<file path="src/rtl/lsu_pkg.sv">
// Shared definitions for the load/store unit: size encodings, FSM states and
// small helpers. Bit numbering is big-endian (bit 0 is the MSB).
package lsu_pkg;

  localparam logic [0:1] SZ_BYTE = 2'b00;
  localparam logic [0:1] SZ_HALF = 2'b01;
  localparam logic [0:1] SZ_WORD = 2'b10;
  localparam logic [0:1] SZ_RSVD = 2'b11;

  // state  | meaning
  // IDLE   | ready for a request
  // ACCESS | single aligned dmem access
  // SPLIT  | one byte access per cycle for a misaligned half/word
  // RESP   | one-cycle response pulse
  typedef enum logic [1:0] {
    IDLE   = 2'd0,
    ACCESS = 2'd1,
    SPLIT  = 2'd2,
    RESP   = 2'd3
  } lsu_state_t;

  function automatic logic [2:0] size_bytes(input logic [0:1] size);
    case (size)
      SZ_BYTE: return 3'd1;
      SZ_HALF: return 3'd2;
      SZ_WORD: return 3'd4;
      default: return 3'd0;
    endcase
  endfunction

  // lsbs are the two least significant address bits (addr[30:31])
  function automatic logic misaligned(input logic [0:1] size, input logic [0:1] lsbs);
    case (size)
      SZ_HALF: return lsbs[1];
      SZ_WORD: return lsbs != 2'b00;
      default: return 1'b0;
    endcase
  endfunction

endpackage

</file>
<file path="src/rtl/lsu_if.sv">
// Core request/response handshake plus the dmem pin bundle driven by the LSU.
// The slave modport is the LSU side; the master modport is the core/dmem side.
interface lsu_if #(parameter int ADDR_W = 32);

  logic              req_valid;
  logic              req_ready;
  logic              req_write;
  logic [0:1]        req_size;
  logic              req_signed;
  logic [0:ADDR_W-1] req_addr;
  logic [0:31]       req_wdata;

  logic              resp_valid;
  logic [0:31]       resp_rdata;
  logic              resp_fault;

  logic [0:ADDR_W-1] mem_addr;
  logic [0:31]       mem_wdata;
  logic              mem_write;
  logic [0:1]        mem_dsize;
  logic [0:31]       mem_rdata;

  modport slave (
    input  req_valid, req_write, req_size, req_signed, req_addr, req_wdata, mem_rdata,
    output req_ready, resp_valid, resp_rdata, resp_fault,
           mem_addr, mem_wdata, mem_write, mem_dsize
  );

  modport master (
    output req_valid, req_write, req_size, req_signed, req_addr, req_wdata, mem_rdata,
    input  req_ready, resp_valid, resp_rdata, resp_fault,
           mem_addr, mem_wdata, mem_write, mem_dsize
  );

endinterface

</file>
<file path="src/rtl/lsu_extend.sv">
// Combinational sign/zero extension of right-justified load data to 32 bits.
module lsu_extend
  import lsu_pkg::*;
(
  input  logic [0:31] raw,
  input  logic [0:1]  size,
  input  logic        sgn,
  output logic [0:31] ext
);

  // Replicate the top bit of the loaded field when signed, otherwise zero-fill
  always_comb begin
    ext = raw;
    case (size)
      SZ_BYTE: ext = {{24{sgn & raw[24]}}, raw[24:31]};
      SZ_HALF: ext = {{16{sgn & raw[16]}}, raw[16:31]};
      default: ext = raw;
    endcase
  end

endmodule

</file>
<file path="src/rtl/lsu.sv">
// Load/store unit in front of dmem. One request at a time; aligned accesses
// take a single dmem cycle, reserved sizes fault. Misaligned half/word accesses
// fault unless LSU_MISALIGN_SPLIT_EN is defined, in which case they are issued
// as big-endian byte accesses (lowest address carries the most significant byte).
module lsu
  import lsu_pkg::*;
#(
  parameter int ADDR_W = 32
) (
  input  logic clk,
  input  logic rst,
  lsu_if.slave bus
);

  lsu_state_t  state;
  logic        r_write;
  logic        r_signed;
  logic [0:1]  r_size;
  logic        req_rsvd;
  logic        req_misal;
  logic [0:31] ext_raw;
  logic [0:31] ext_out;

  assign req_rsvd  = bus.req_size == SZ_RSVD;
  assign req_misal = misaligned(bus.req_size, bus.req_addr[ADDR_W-2:ADDR_W-1]);

`ifdef LSU_MISALIGN_SPLIT_EN
  logic [1:0]  k;
  logic [1:0]  k_last;
  logic [0:31] result;
  logic [0:31] result_nxt;
  logic [0:31] split_data;
  logic [0:31] sh;

  // Left-justify the store bytes so byte 0 of the split sequence sits at bits [0:7]
  assign split_data = (bus.req_size == SZ_HALF) ? (bus.req_wdata << 16) : bus.req_wdata;
  assign result_nxt = {result[8:31], bus.mem_rdata[24:31]};
  assign k_last     = 2'(size_bytes(r_size) - 3'd1);
  // On the last split byte the accumulated value goes straight to the extender
  assign ext_raw    = (state == SPLIT) ? result_nxt : bus.mem_rdata;
`else
  assign ext_raw    = bus.mem_rdata;
`endif

  lsu_extend u_extend (
    .raw  (ext_raw),
    .size (r_size),
    .sgn  (r_signed),
    .ext  (ext_out)
  );

  // Request FSM; all handshake and dmem pins are registered here
  always_ff @(posedge clk or posedge rst) begin
    if (rst) begin
      state          <= IDLE;
      r_write        <= 1'b0;
      r_signed       <= 1'b0;
      r_size         <= SZ_BYTE;
      bus.req_ready  <= 1'b1;
      bus.resp_valid <= 1'b0;
      bus.resp_fault <= 1'b0;
      bus.resp_rdata <= '0;
      bus.mem_addr   <= '0;
      bus.mem_wdata  <= '0;
      bus.mem_write  <= 1'b0;
      bus.mem_dsize  <= SZ_BYTE;
`ifdef LSU_MISALIGN_SPLIT_EN
      k              <= '0;
      result         <= '0;
      sh             <= '0;
`endif
    end else begin
      case (state)
        IDLE: begin
          if (bus.req_valid) begin
            r_write       <= bus.req_write;
            r_signed      <= bus.req_signed;
            r_size        <= bus.req_size;
            bus.req_ready <= 1'b0;
            if (!req_rsvd && !req_misal) begin
              state         <= ACCESS;
              bus.mem_addr  <= bus.req_addr;
              bus.mem_wdata <= bus.req_wdata;
              bus.mem_write <= bus.req_write;
              bus.mem_dsize <= bus.req_size;
            end
`ifdef LSU_MISALIGN_SPLIT_EN
            else if (!req_rsvd) begin
              state         <= SPLIT;
              k             <= '0;
              result        <= '0;
              sh            <= split_data << 8;
              bus.mem_addr  <= bus.req_addr;
              bus.mem_wdata <= {24'h0, split_data[0:7]};
              bus.mem_write <= bus.req_write;
              bus.mem_dsize <= SZ_BYTE;
            end
`endif
            else begin
              state          <= RESP;
              bus.resp_valid <= 1'b1;
              bus.resp_fault <= 1'b1;
              bus.resp_rdata <= '0;
            end
          end
        end
        ACCESS: begin
          state          <= RESP;
          bus.mem_addr   <= '0;
          bus.mem_wdata  <= '0;
          bus.mem_write  <= 1'b0;
          bus.mem_dsize  <= SZ_BYTE;
          bus.resp_valid <= 1'b1;
          bus.resp_fault <= 1'b0;
          bus.resp_rdata <= r_write ? '0 : ext_out;
        end
`ifdef LSU_MISALIGN_SPLIT_EN
        SPLIT: begin
          result <= result_nxt;
          if (k == k_last) begin
            state          <= RESP;
            bus.mem_addr   <= '0;
            bus.mem_wdata  <= '0;
            bus.mem_write  <= 1'b0;
            bus.mem_dsize  <= SZ_BYTE;
            bus.resp_valid <= 1'b1;
            bus.resp_fault <= 1'b0;
            bus.resp_rdata <= r_write ? '0 : ext_out;
          end else begin
            k             <= k + 2'd1;
            sh            <= sh << 8;
            bus.mem_addr  <= bus.mem_addr + ADDR_W'(1);
            bus.mem_wdata <= {24'h0, sh[0:7]};
          end
        end
`endif
        RESP: begin
          state          <= IDLE;
          bus.resp_valid <= 1'b0;
          bus.resp_fault <= 1'b0;
          bus.resp_rdata <= '0;
          bus.req_ready  <= 1'b1;
        end
        default: state <= IDLE;
      endcase
    end
  end

endmodule
</file>
<file path="src/flat_wrapper.sv">
// flat-port wrapper written by rule: the top's interface ports become plain ports
module lsu_flat import lsu_pkg::*;
#(
  parameter int ADDR_W = 32
)
  (clk, rst, bus_req_valid, bus_req_write, bus_req_size, bus_req_signed, bus_req_addr, bus_req_wdata, bus_mem_rdata, bus_req_ready, bus_resp_valid, bus_resp_rdata, bus_resp_fault, bus_mem_addr, bus_mem_wdata, bus_mem_write, bus_mem_dsize);
  lsu_if #(.ADDR_W(ADDR_W)) bus_i ();
  input  logic clk;
  input  logic rst;
  input wire logic [$bits(bus_i.req_valid)-1:0] bus_req_valid;
  input wire logic [$bits(bus_i.req_write)-1:0] bus_req_write;
  input wire logic [$bits(bus_i.req_size)-1:0] bus_req_size;
  input wire logic [$bits(bus_i.req_signed)-1:0] bus_req_signed;
  input wire logic [$bits(bus_i.req_addr)-1:0] bus_req_addr;
  input wire logic [$bits(bus_i.req_wdata)-1:0] bus_req_wdata;
  input wire logic [$bits(bus_i.mem_rdata)-1:0] bus_mem_rdata;
  output wire logic [$bits(bus_i.req_ready)-1:0] bus_req_ready;
  output wire logic [$bits(bus_i.resp_valid)-1:0] bus_resp_valid;
  output wire logic [$bits(bus_i.resp_rdata)-1:0] bus_resp_rdata;
  output wire logic [$bits(bus_i.resp_fault)-1:0] bus_resp_fault;
  output wire logic [$bits(bus_i.mem_addr)-1:0] bus_mem_addr;
  output wire logic [$bits(bus_i.mem_wdata)-1:0] bus_mem_wdata;
  output wire logic [$bits(bus_i.mem_write)-1:0] bus_mem_write;
  output wire logic [$bits(bus_i.mem_dsize)-1:0] bus_mem_dsize;
  assign bus_i.req_valid = bus_req_valid;
  assign bus_i.req_write = bus_req_write;
  assign bus_i.req_size = bus_req_size;
  assign bus_i.req_signed = bus_req_signed;
  assign bus_i.req_addr = bus_req_addr;
  assign bus_i.req_wdata = bus_req_wdata;
  assign bus_i.mem_rdata = bus_mem_rdata;
  assign bus_req_ready = bus_i.req_ready;
  assign bus_resp_valid = bus_i.resp_valid;
  assign bus_resp_rdata = bus_i.resp_rdata;
  assign bus_resp_fault = bus_i.resp_fault;
  assign bus_mem_addr = bus_i.mem_addr;
  assign bus_mem_wdata = bus_i.mem_wdata;
  assign bus_mem_write = bus_i.mem_write;
  assign bus_mem_dsize = bus_i.mem_dsize;
  lsu #(.ADDR_W(ADDR_W)) u_core (.clk(clk), .rst(rst), .bus(bus_i));
endmodule
</file>
<file path="config.mk">
export PLATFORM = asap7
export DESIGN_NAME = lsu_flat
export DESIGN_NICKNAME = d
export VERILOG_FILES = /design/src/rtl/lsu_pkg.sv /design/src/rtl/lsu_if.sv /design/src/rtl/lsu_extend.sv /design/src/rtl/lsu.sv /design/src/flat_wrapper.sv
export SDC_FILE = /design/constraint.sdc
export NUM_CORES = 1
export LEC_CHECK = 0
export ABC_AREA = 0
export BUFFER_PORTS_ARGS = -buffer_cell BUFx3_ASAP7_75t_R
export CAP_MARGIN = 20
export CORE_MARGIN = 1
export CORE_UTILIZATION = 53
export CORNER = WC
export DETAILED_ROUTE_END_ITERATION = 8
export PLACE_DENSITY = 0.89
export RECOVER_POWER = 50
export SLEW_MARGIN = 30
export SYNTH_ARGS = -nofsm -noshare
export SYNTH_HDL_FRONTEND = slang
export SYNTH_SLANG_ARGS = --single-unit
export TNS_END_PERCENT = 1
</file>
<file path="constraint.sdc">
# times in ps, capacitances in fF
create_clock -name clk -period 1573 [get_ports clk]
set_input_delay 471.9 -clock clk [delete_from_list [all_inputs] [get_ports clk]]
set_output_delay 471.9 -clock clk [all_outputs]
set_load 1 [all_outputs]
</file>
==> flow_summary.json, run 1 <==
{
  "vias": 5438,
  "cts.sinks": 108,
  "fillers": 649,
  "critPathLaunchType": "input port",
  "layout_commonest_cell": "BUFx3",
  "hold_viol": 0,
  "synth_area_leaders": "DFFASRHQNx1 54%, AO32x1 14%, BUFx2 8.4%",
  "max-vdd-ir-drop_mv": 1.005,
  "n_antenna_cell": 0,
  "crit_top_cell": "BUFx2",
  "layout.area.seq_um2": 40.94,
  "cts_hold_buf": 0,
  "r2r_cells": 5,
  "floorplan.die_area_um2": 193.7,
  "mostFrequentLayoutCells": "200 x BUFx3, 108 x DFFASRHQNx1, 108 x TIEHIx1",
  "portBuffers": 204,
  "dr.pass1.iters": 4,
  "crit_required_ps": 1624,
  "fp.dieW_um": 13.92,
  "worstReg2RegEnd": "u_core.bus.mem_addr[6]",
  "crit_chain": "BUFx2 > INVx1 > BUFx2 > BUFx2",
  "drt_iter0_markers": 124,
  "layout.nets": 821,
  "syn_to_final_growth_pct": 23.24,
  "clkLatencyLatePin_ps": 97,
  "endpoint_kind": "async pin",
  "synth.yosys.seq_area_share_pct": 54.38,
  "track_usage_pct": 10.13,
  "grt_max_degree": 68,
  "cts_resized": 0,
  "arrival_ps": 870,
  "drv_slew": 56,
  "ys_warn_count": 1,
  "dieHeight_um": 13.92,
  "fin_worst_skew_ps": 6.737,
  "rows": 43,
  "synthCells": 508,
  "gp_congestion": 0.5719,
  "grt_pass1_wl_um": 2551,
  "fin_crit_ps": 818.6,
  "pwr_density_cell_mw_per_mm2": 2454,
  "reg2reg_from": "u_core.state[0]",
  "cp-endpoint": "u_core.bus.req_ready",
  "worstMarginPinSlew_ps": 360.3,
  "multiInputGateArea_um2": 18.76,
  "start_util_pct": 54.59,
  "cts_buffers": 9,
  "power_leakage_nw": 996.2,
  "routed_wl_um": 1615,
  "ctsRootBufferMaster": "BUFx4",
  "r2r_setup_slack_ps": 1067,
  "crit_start": "rst",
  "synth_largest_area_cell": "DFFASRHQNx1",
  "h-tree-depth": 3,
  "ant_nets": 0,
  "synth-seq-cells": 108,
  "hold_class": "flop to flop",
  "clock.fmax_mhz": 1222,
  "clk_pin_slew_ps": 45,
  "crit_path_max_fanout": 55,
  "ys_types": 27,
  "cts_setup_buffers": 0,
  "slowest_stage": "BUFx2",
  "syn_area_per_cell_um2": 0.1482,
  "max_slew_margin_pct": -12.59,
  "rsz0062_at_grt": "no",
  "cts_tree": "built",
  "crit_type": "input port to async pin",
  "violations": "slew limit",
  "status": "finished, violations left",
  "post-route-period-util_pct": 52.04,
  "layout-drive-gt1-share_pct": 34.72,
  "overflow": 0,
  "ios": 205,
  "maxCapViolCount": 0,
  "drc": 0,
  "tns_ps": 0,
  "drt-wirelength-per-cell_um": 1.996,
  "clock_path_buffers": 2,
  "critPathMaxStageDelay_ps": 203,
  "final_util_pct": 67.27,
  "synth_area_um2": 75.29,
  "grt_pass1_vias": 5231,
  "place_hpwl_um": 1229,
  "design.core.area_um2": 137.9,
  "routed_via_density": 6.722,
  "setup_viol": 0,
  "yosysTopAreaCellShare_pct": 54.38
}
==> stage by stage <==
stage	total power, mW	area, um^2	hold WS [ps]	cells	setup slack (ps)
floorplan	0.1777	79.97	79.06	615	443.5
global placement	0.1928	90.00	82.36	783	726.7
detailed placement	0.1962	90.83	84.12	789	734.3
CTS	0.2286	92.71	83.19	805	837.0
global route	0.2364	92.79	86.52	809	721.3
finish	0.2277	92.79	82.89	809	754.4
==> routing by layer <==
metal / track usage (%) / up-vias / wire length, um / part of all wire [%]
M6: 0 / 0 / 0 / 0
M2: 21.15 / 2841 / 492 / 30
M7: 0 / - / 0 / 0
M5: 4.538 / 0 / 101 / 6.3
M4: 5.724 / 118 / 270 / 17
M1: - / 1953 / - / -
M3: 19.01 / 526 / 750 / 46
==> power by group <==
group | internal [mW] | switching (mW) | leakage (nW) | total, mW
registers | 0.0803 | 0.00841 | 213 | 0.0890
logic | 0.0514 | 0.0531 | 755 | 0.105
clock network | 0.0120 | 0.0214 | 28.1 | 0.0334
==> critical path, delay by kind of cell <==
kind,cells,cell delay [ps]
buf+inv,4,381
==> logic make-up (layout without fill, tap and decap cells) <==
| logic type | after synthesis | in the layout | synth area share [%] |
|---|---|---|---|
| buffers and inverters | 232 | 340 | 20.49 |
| DFF | 108 | 108 | 54.38 |
| and+or+nand+nor | 24 | 24 | 3.156 |
| AOI/OAI and AO/OA | 143 | 143 | 21.92 |
| other | 1 | 108 | 0.05809 |
==> worst min path at each step <==
stage / from / end / slack, ps / cells after the start
floorplan: u_core.bus.resp_rdata[16] / u_core.bus.resp_rdata[16] / 79 / 1
global placement: u_core.bus.resp_rdata[22] / u_core.bus.resp_rdata[22] / 82 / 1
detailed placement: u_core.bus.resp_rdata[18] / u_core.bus.resp_rdata[18] / 84 / 1
CTS: u_core.bus.resp_rdata[19] / u_core.bus.resp_rdata[19] / 83 / 1
global route: u_core.bus.resp_rdata[16] / u_core.bus.resp_rdata[16] / 87 / 1
finish: u_core.bus.resp_rdata[16] / u_core.bus.resp_rdata[16] / 83 / 1
==> synth_stat cells <==
cell type	count
AND2x2	2
AND2x4	1
AO21x1	10
AO22x1	16
AO32x1	91
AOI21x1	2
BUFx12f	5
BUFx2	87
BUFx3	31
BUFx4f	1
BUFx6f	1
DFFASRHQNx1	108
INVx1	105
INVx2	1
INVx8	1
NAND2x1	8
NAND2x2	1
NOR2x1	4
NOR2x2	1
NOR3x1	1
OA21x2	8
OAI21x1	16
OR2x2	2
OR3x1	2
OR3x2	1
OR4x1	1
TIEHIx1	1
==> final cells by class <==
type                       count  area share (%)
sequential                   108           44.12
tie                          108           5.091
multi-input combinational    167           20.22
inverter                     107           5.185
clock inverter                 6          0.8171
timing repair buffer         217           20.65
clock buffer                  10           1.210
tap                           86           2.703
==> state kept, by name (all words and copies together), names as in the netlist, 2 cells and up <==
signal and count:
u_core.r_size 2, u_core.bus.resp_rdata 32, u_core.bus.mem_dsize 2, u_core.bus.mem_wdata 32
u_core.bus.mem_addr 32, u_core.state 2
Power figures use the tool's default switching activity.
==> run 2: changes to the inputs <==
ABC_AREA = 1   (was 0)
CORE_UTILIZATION = 47   (was 53)
PLACE_DENSITY = 0.83   (was 0.89)
clock period = 750 ps   (was 1573 ps; I/O delays follow)
==> run 2 against run 1 <==
The flow still finishes with violations (slew limit); synthesized cell count grew 4.5%; power grew 130%; setup slack lost 580 ps; non-clock buffer count shrank 1; critical path depth grew 3; sequential power grew 120%; clock skew grew 0.86 ps; critical endpoint is now u_core.bus.mem_addr[11].
==> flow_summary.json, run 2 <==
{
  "max-vdd-ir-drop_mv": 1.885,
  "crit_path_max_fanout": 34,
  "slowest_stage": "BUFx2",
  "ys_types": 20,
  "m3_length_um": 733,
  "status": "finished, violations left",
  "top_regs": "u_core.bus.mem_addr x32, u_core.bus.mem_wdata x32, u_core.bus.resp_rdata x32",
  "rsz0062_at_grt": "no",
  "yosysMostFrequentCell": "NAND2x1",
  "worstMarginPinSlew_ps": 431.6,
  "ys.flop_type": "DFFASRHQNx1",
  "overflow": 0,
  "dieHeight_um": 14.91,
  "routed_wl_um": 1562,
  "track_usage_pct": 8.848,
  "synth-seq-cells": 108,
  "ios": 205,
  "crit_chain": "BUFx2 > AND2x2 > NAND2x1 > NOR2x2 > BUFx2 > NAND2x1 > OAI21x1",
  "rows": 47,
  "place_hpwl_um": 1244,
  "wl_m4_um": 180,
  "drt-wirelength-per-cell_um": 1.660,
  "design.core.area_um2": 163.1,
  "endpoint_kind": "flop",
  "layout.nets": 945,
  "vias": 5388,
  "power_leakage_nw": 1183,
  "layout_commonest_cell": "BUFx3",
  "cts_resized": 0,
  "yosysTopAreaCellShare_pct": 52.26,
  "grt_pass1_vias": 5335,
  "fillers": 858,
  "cts_tree": "built",
  "post-route-period-util_pct": 77.35,
  "hold_class": "flop to flop",
  "arrival_ps": 644,
  "crit_type": "input port to flop",
  "drc": 0,
  "fp.dieW_um": 14.91,
  "maxCapViolCount": 0,
  "clock.fmax_mhz": 1724,
  "synth_common_cells": "125 x NAND2x1, 112 x INVx1, 108 x DFFASRHQNx1",
  "synth_area_leaders": "DFFASRHQNx1 52%, OAI21x1 14%, NAND2x1 14%",
  "wl_m2_um": 521,
  "syn_to_final_growth_pct": 32.07,
  "start_util_pct": 48.03,
  "ys_warn_count": 1,
  "hold_viol": 0,
  "drv_slew": 35,
  "grt_max_degree": 42,
  "synth.yosys.seq_area_share_pct": 52.26,
  "synth_largest_area_cell": "DFFASRHQNx1",
  "fin_crit_ps": 580.1,
  "violations": "slew limit",
  "floorplan.die_area_um2": 222.3,
  "dpl.cell_count": 925,
  "cts_setup_buffers": 0,
  "grt_pass1_wl_um": 2561,
  "drt_iter0_markers": 157,
  "synthArstFlopShare_pct": 100.0,
  "synthCells": 531,
  "clk_pin_slew_ps": 49,
  "clock_path_buffers": 2,
  "tns_ps": 0,
  "fin_worst_skew_ps": 7.595,
  "max_slew_margin_pct": -34.86,
  "h-tree-depth": 3,
  "clkLatencyLatePin_ps": 99,
  "portBuffers": 204,
  "ant_nets": 0,
  "n_antenna_cell": 0,
  "synth_area_um2": 78.34,
  "setup_viol": 0,
  "critPathLaunchType": "input port",
  "crit_required_ps": 814,
  "mostFrequentLayoutCells": "203 x BUFx3, 127 x NAND2x1, 112 x INVx1",
  "cts_hold_buf": 0,
  "cts.sinks": 108,
  "stdcell_count": 941,
  "dr.pass1.iters": 4,
  "routed_via_density": 5.726,
  "layout-drive-gt1-share_pct": 33.41,
  "ctsRootBufferMaster": "BUFx4",
  "gp_congestion": 0.5627,
  "cts_buffers": 9,
  "pwr_density_cell_mw_per_mm2": 5129,
  "critPathMaxStageDelay_ps": 194,
  "syn_area_per_cell_um2": 0.1475
}
[run 2: metal layers]
layer | part of all wire (%) | up-vias | global-route usage (%)
M7 | 0 | - | 0
M6 | 0 | 0 | 0
M5 | 8.1 | 0 | 4.529
M4 | 12 | 132 | 4.159
M3 | 47 | 351 | 17.04
M2 | 33 | 2819 | 18.07
M1 | - | 2086 | -
[run 2: area by class of cell]
type / instances / area, um^2 / share of cell area, %
flip-flops and latches: 108 / 40.94 / 39.57
multi-input cells: 286 / 29.28 / 28.30
repair buffers: 216 / 18.94 / 18.31
inverters: 113 / 4.957 / 4.791
tie cells: 108 / 4.724 / 4.566
well taps: 94 / 2.741 / 2.649
clock buffers: 10 / 1.123 / 1.085
clock inverters: 6 / 0.7582 / 0.7328
[run 2: logic make-up (layout without fill, tap and decap cells)]
family / count (synthesis) / in the layout / synth area share, %
AO/OA/AOI/OAI: 110 / 110 / 16.08
AND/OR/NAND/NOR: 176 / 176 / 21.51
buffers and inverters: 136 / 345 / 10.09
other: 1 / 108 / 0.05583
flip-flops: 108 / 108 / 52.26
[run 2: where the power goes]
group / switching [mW] / internal [mW] / leakage, nW
clock network: 0.0465 / 0.0252 / 28.1
logic: 0.146 / 0.115 / 943
registers: 0.0262 / 0.171 / 212
[run 2: critical path, delay by kind of cell]
family,cells,cell delay (ps)
AOI/OAI and AO/OA,1,24
buffers and inverters,2,214
and+or+nand+nor,4,163
[run 2: metrics by stage]
stage	setup slack, ps	hold slack [ps]	util (%)	total power, mW	area, um^2
after global routing	156.5	83.49	63.44	0.5543	103.5
after CTS	250.1	81.24	64.05	0.5387	104.5
after global placement	177.1	81.02	62.28	0.4635	101.6
after detailed placement	173.9	82.05	62.90	0.4687	102.6
final	169.9	80.32	63.44	0.5307	103.5
after floorplan	195.0	78.87	-	0.3809	83.03
[run 2: path summary, 6_finish.rpt]
path | start | to | slack (ps) | cells after the start
min in group asynchronous | rst | u_core.bus.mem_addr[8] | 157 | 2
worst max-delay path | bus_req_valid | u_core.bus.mem_addr[11] | 170 | 7
worst max register to register | u_core.state[1] | u_core.bus.mem_addr[11] | 199 | 6
worst min register to register | u_core.bus.mem_addr[19] | u_core.bus.mem_addr[19] | 80 | 1
worst min-delay path | u_core.bus.mem_addr[19] | u_core.bus.mem_addr[19] | 80 | 1
max in group asynchronous | rst | u_core.bus.mem_wdata[6] | 250 | 4
==> run 3: changes to the inputs <==
ABC_AREA = 0   (was 1)
CORE_UTILIZATION = 52   (was 47)
PLACE_DENSITY = 0.88   (was 0.83)
clock period = 560 ps   (was 750 ps; I/O delays follow)
==> run 3 against run 2 <==
The flow now finishes without violations; non-clock buffer count down 1; wire length up 4.7%; largest cell class unchanged; sequential share of layout area up 4.7 points; combinational power up 11%; largest power group unchanged; clock-buffer cell count up 2.
==> flow_summary.json, run 3 (synthesis results as in run 1) <==
{
  "start_util_pct": 52.87,
  "ant_nets": 0,
  "routed_via_density": 6.837,
  "place_hpwl_um": 1245,
  "post-route-period-util_pct": 84.53,
  "clock.fmax_mhz": 2113,
  "crit_required_ps": 629,
  "cts_setup_buffers": 0,
  "rsz0062_at_grt": "no",
  "overflow": 0,
  "grt_max_degree": 68,
  "endpoint_kind": "flop",
  "clkLatencyLatePin_ps": 96,
  "clock_path_buffers": 2,
  "mostFrequentLayoutCells": "194 x BUFx3, 108 x DFFASRHQNx1, 108 x TIEHIx1",
  "portBuffers": 204,
  "clkPwrFrac_pct": 15.5,
  "max-vdd-ir-drop_mv": 2.599,
  "layout-drive-gt1-share_pct": 34.67,
  "combPwrFrac_pct": 45.3,
  "syn_to_final_growth_pct": 22.77,
  "drt-wirelength-per-cell_um": 2.022,
  "drv_slew": 0,
  "cts.sinks": 108,
  "p_int_mw": 0.4091,
  "fin_area_um2": 92.44,
  "cts_tree": "built",
  "vias": 5531,
  "fin_crit_ps": 473.4,
  "max_slew_margin_pct": 7.672,
  "top_regs": "u_core.bus.mem_addr x32, u_core.bus.mem_wdata x32, u_core.bus.resp_rdata x32",
  "routed_wl_um": 1636,
  "p_sw_share_pct": 36.00,
  "track_usage_pct": 10.12,
  "placed_area_um2": 90.76,
  "cts_resized": 0,
  "design.core.area_um2": 142.4,
  "fp.dieW_um": 14.03,
  "status": "finished, final reports clean",
  "cts_buffers": 9,
  "grt_pass1_wl_um": 2561,
  "hold_ws_ps": 80.85,
  "multiInputGateArea_um2": 18.82,
  "ios": 205,
  "fillers": 697,
  "dr.pass1.iters": 4,
  "dieHeight_um": 14.03,
  "critPathLaunchType": "flop",
  "hold_class": "flop to flop",
  "p_sw_mw": 0.2306,
  "power_leakage_nw": 978.3,
  "share_seq_of_total_power_pct": 39.2,
  "crit_path_max_fanout": 67,
  "worstMarginPinSlew_ps": 295.4,
  "layout.area.seq_um2": 40.94,
  "floorplan.die_area_um2": 196.9,
  "drt_iter0_markers": 197,
  "layout.nets": 819,
  "fin_worst_skew_ps": 6.332,
  "gp_congestion": 0.5668,
  "hold_viol": 0,
  "crit_type": "flop to flop",
  "tns_ps": 0,
  "grt_pass1_vias": 5159,
  "cts_hold_buf": 0,
  "clk_pin_slew_ps": 44,
  "pwr_density_cell_mw_per_mm2": 6931,
  "rows": 44,
  "n_antenna_cell": 0,
  "setup_viol": 0,
  "h-tree-depth": 3,
  "ctsRootBufferMaster": "BUFx4",
  "arrival_ps": 543,
  "drc": 0,
  "layout_commonest_cell": "BUFx3",
  "maxCapViolCount": 0
}
run 3: worst paths after layout:
kind                                            from                         to  slack, ps  cells past startpoint
max in group asynchronous                        rst    u_core.bus.mem_addr[31]        258                      3
max reg2reg                          u_core.state[1]    u_core.bus.mem_addr[25]         87                      4
min in group asynchronous                        rst     u_core.bus.mem_addr[7]        111                      2
min reg2reg                u_core.bus.resp_rdata[22]  u_core.bus.resp_rdata[22]         81                      1
max                                  u_core.state[1]    u_core.bus.mem_addr[25]         87                      4
min                        u_core.bus.resp_rdata[22]  u_core.bus.resp_rdata[22]         81                      1
run 3: cell type report:
cell class / instances / area share, %
Sequential cell: 108 / 44.29
Tie cell: 108 / 5.110
Clock buffer: 12 / 1.625
Timing Repair Buffer: 215 / 20.22
Tap cell: 88 / 2.776
Inverter: 107 / 5.237
Multi-Input combinational cell: 167 / 20.36
Clock inverter: 4 / 0.3785
run 3: power by group through the flow:
stage | sequential, mW | combinational (mW) | clock, mW
2_1_floorplan | 0.252 | 0.246 | 0
3_3_place_gp | 0.255 | 0.286 | 0
3_5_place_dp | 0.256 | 0.292 | 0
4_1_cts | 0.251 | 0.293 | 0.100
5_1_grt | 0.254 | 0.306 | 0.105
6_report | 0.251 | 0.290 | 0.0994
run 3: critical path, stage by stage, from the launching register on:
cell and delay, ps:
DFFASRHQNx1 139, NAND2x2 43, OR3x1 32, AND2x2 129, AO32x1 75
run 3: metal layers:
| metal | GRT usage (%) | routed length, um |
|---|---|---|
| M7 | 0 | 0 |
| M6 | 0 | 0 |
| M5 | 4.457 | 95 |
| M4 | 5.733 | 276 |
| M3 | 19.00 | 764 |
| M2 | 21.03 | 500 |
run 3: metrics by stage:
| stage | cells | util, % | worst slack [ps] | power, mW |
|---|---|---|---|---|
| after floorplan | 615 | - | 62.04 | 0.4974 |
| after global routing | 809 | 64.91 | 76.57 | 0.6656 |
| after global placement | 791 | 63.73 | 68.14 | 0.5413 |
| after CTS | 807 | 65.03 | 111.1 | 0.6447 |
| after detailed placement | 791 | 63.73 | 63.06 | 0.5481 |
| final | 809 | 64.91 | 86.63 | 0.6407 |
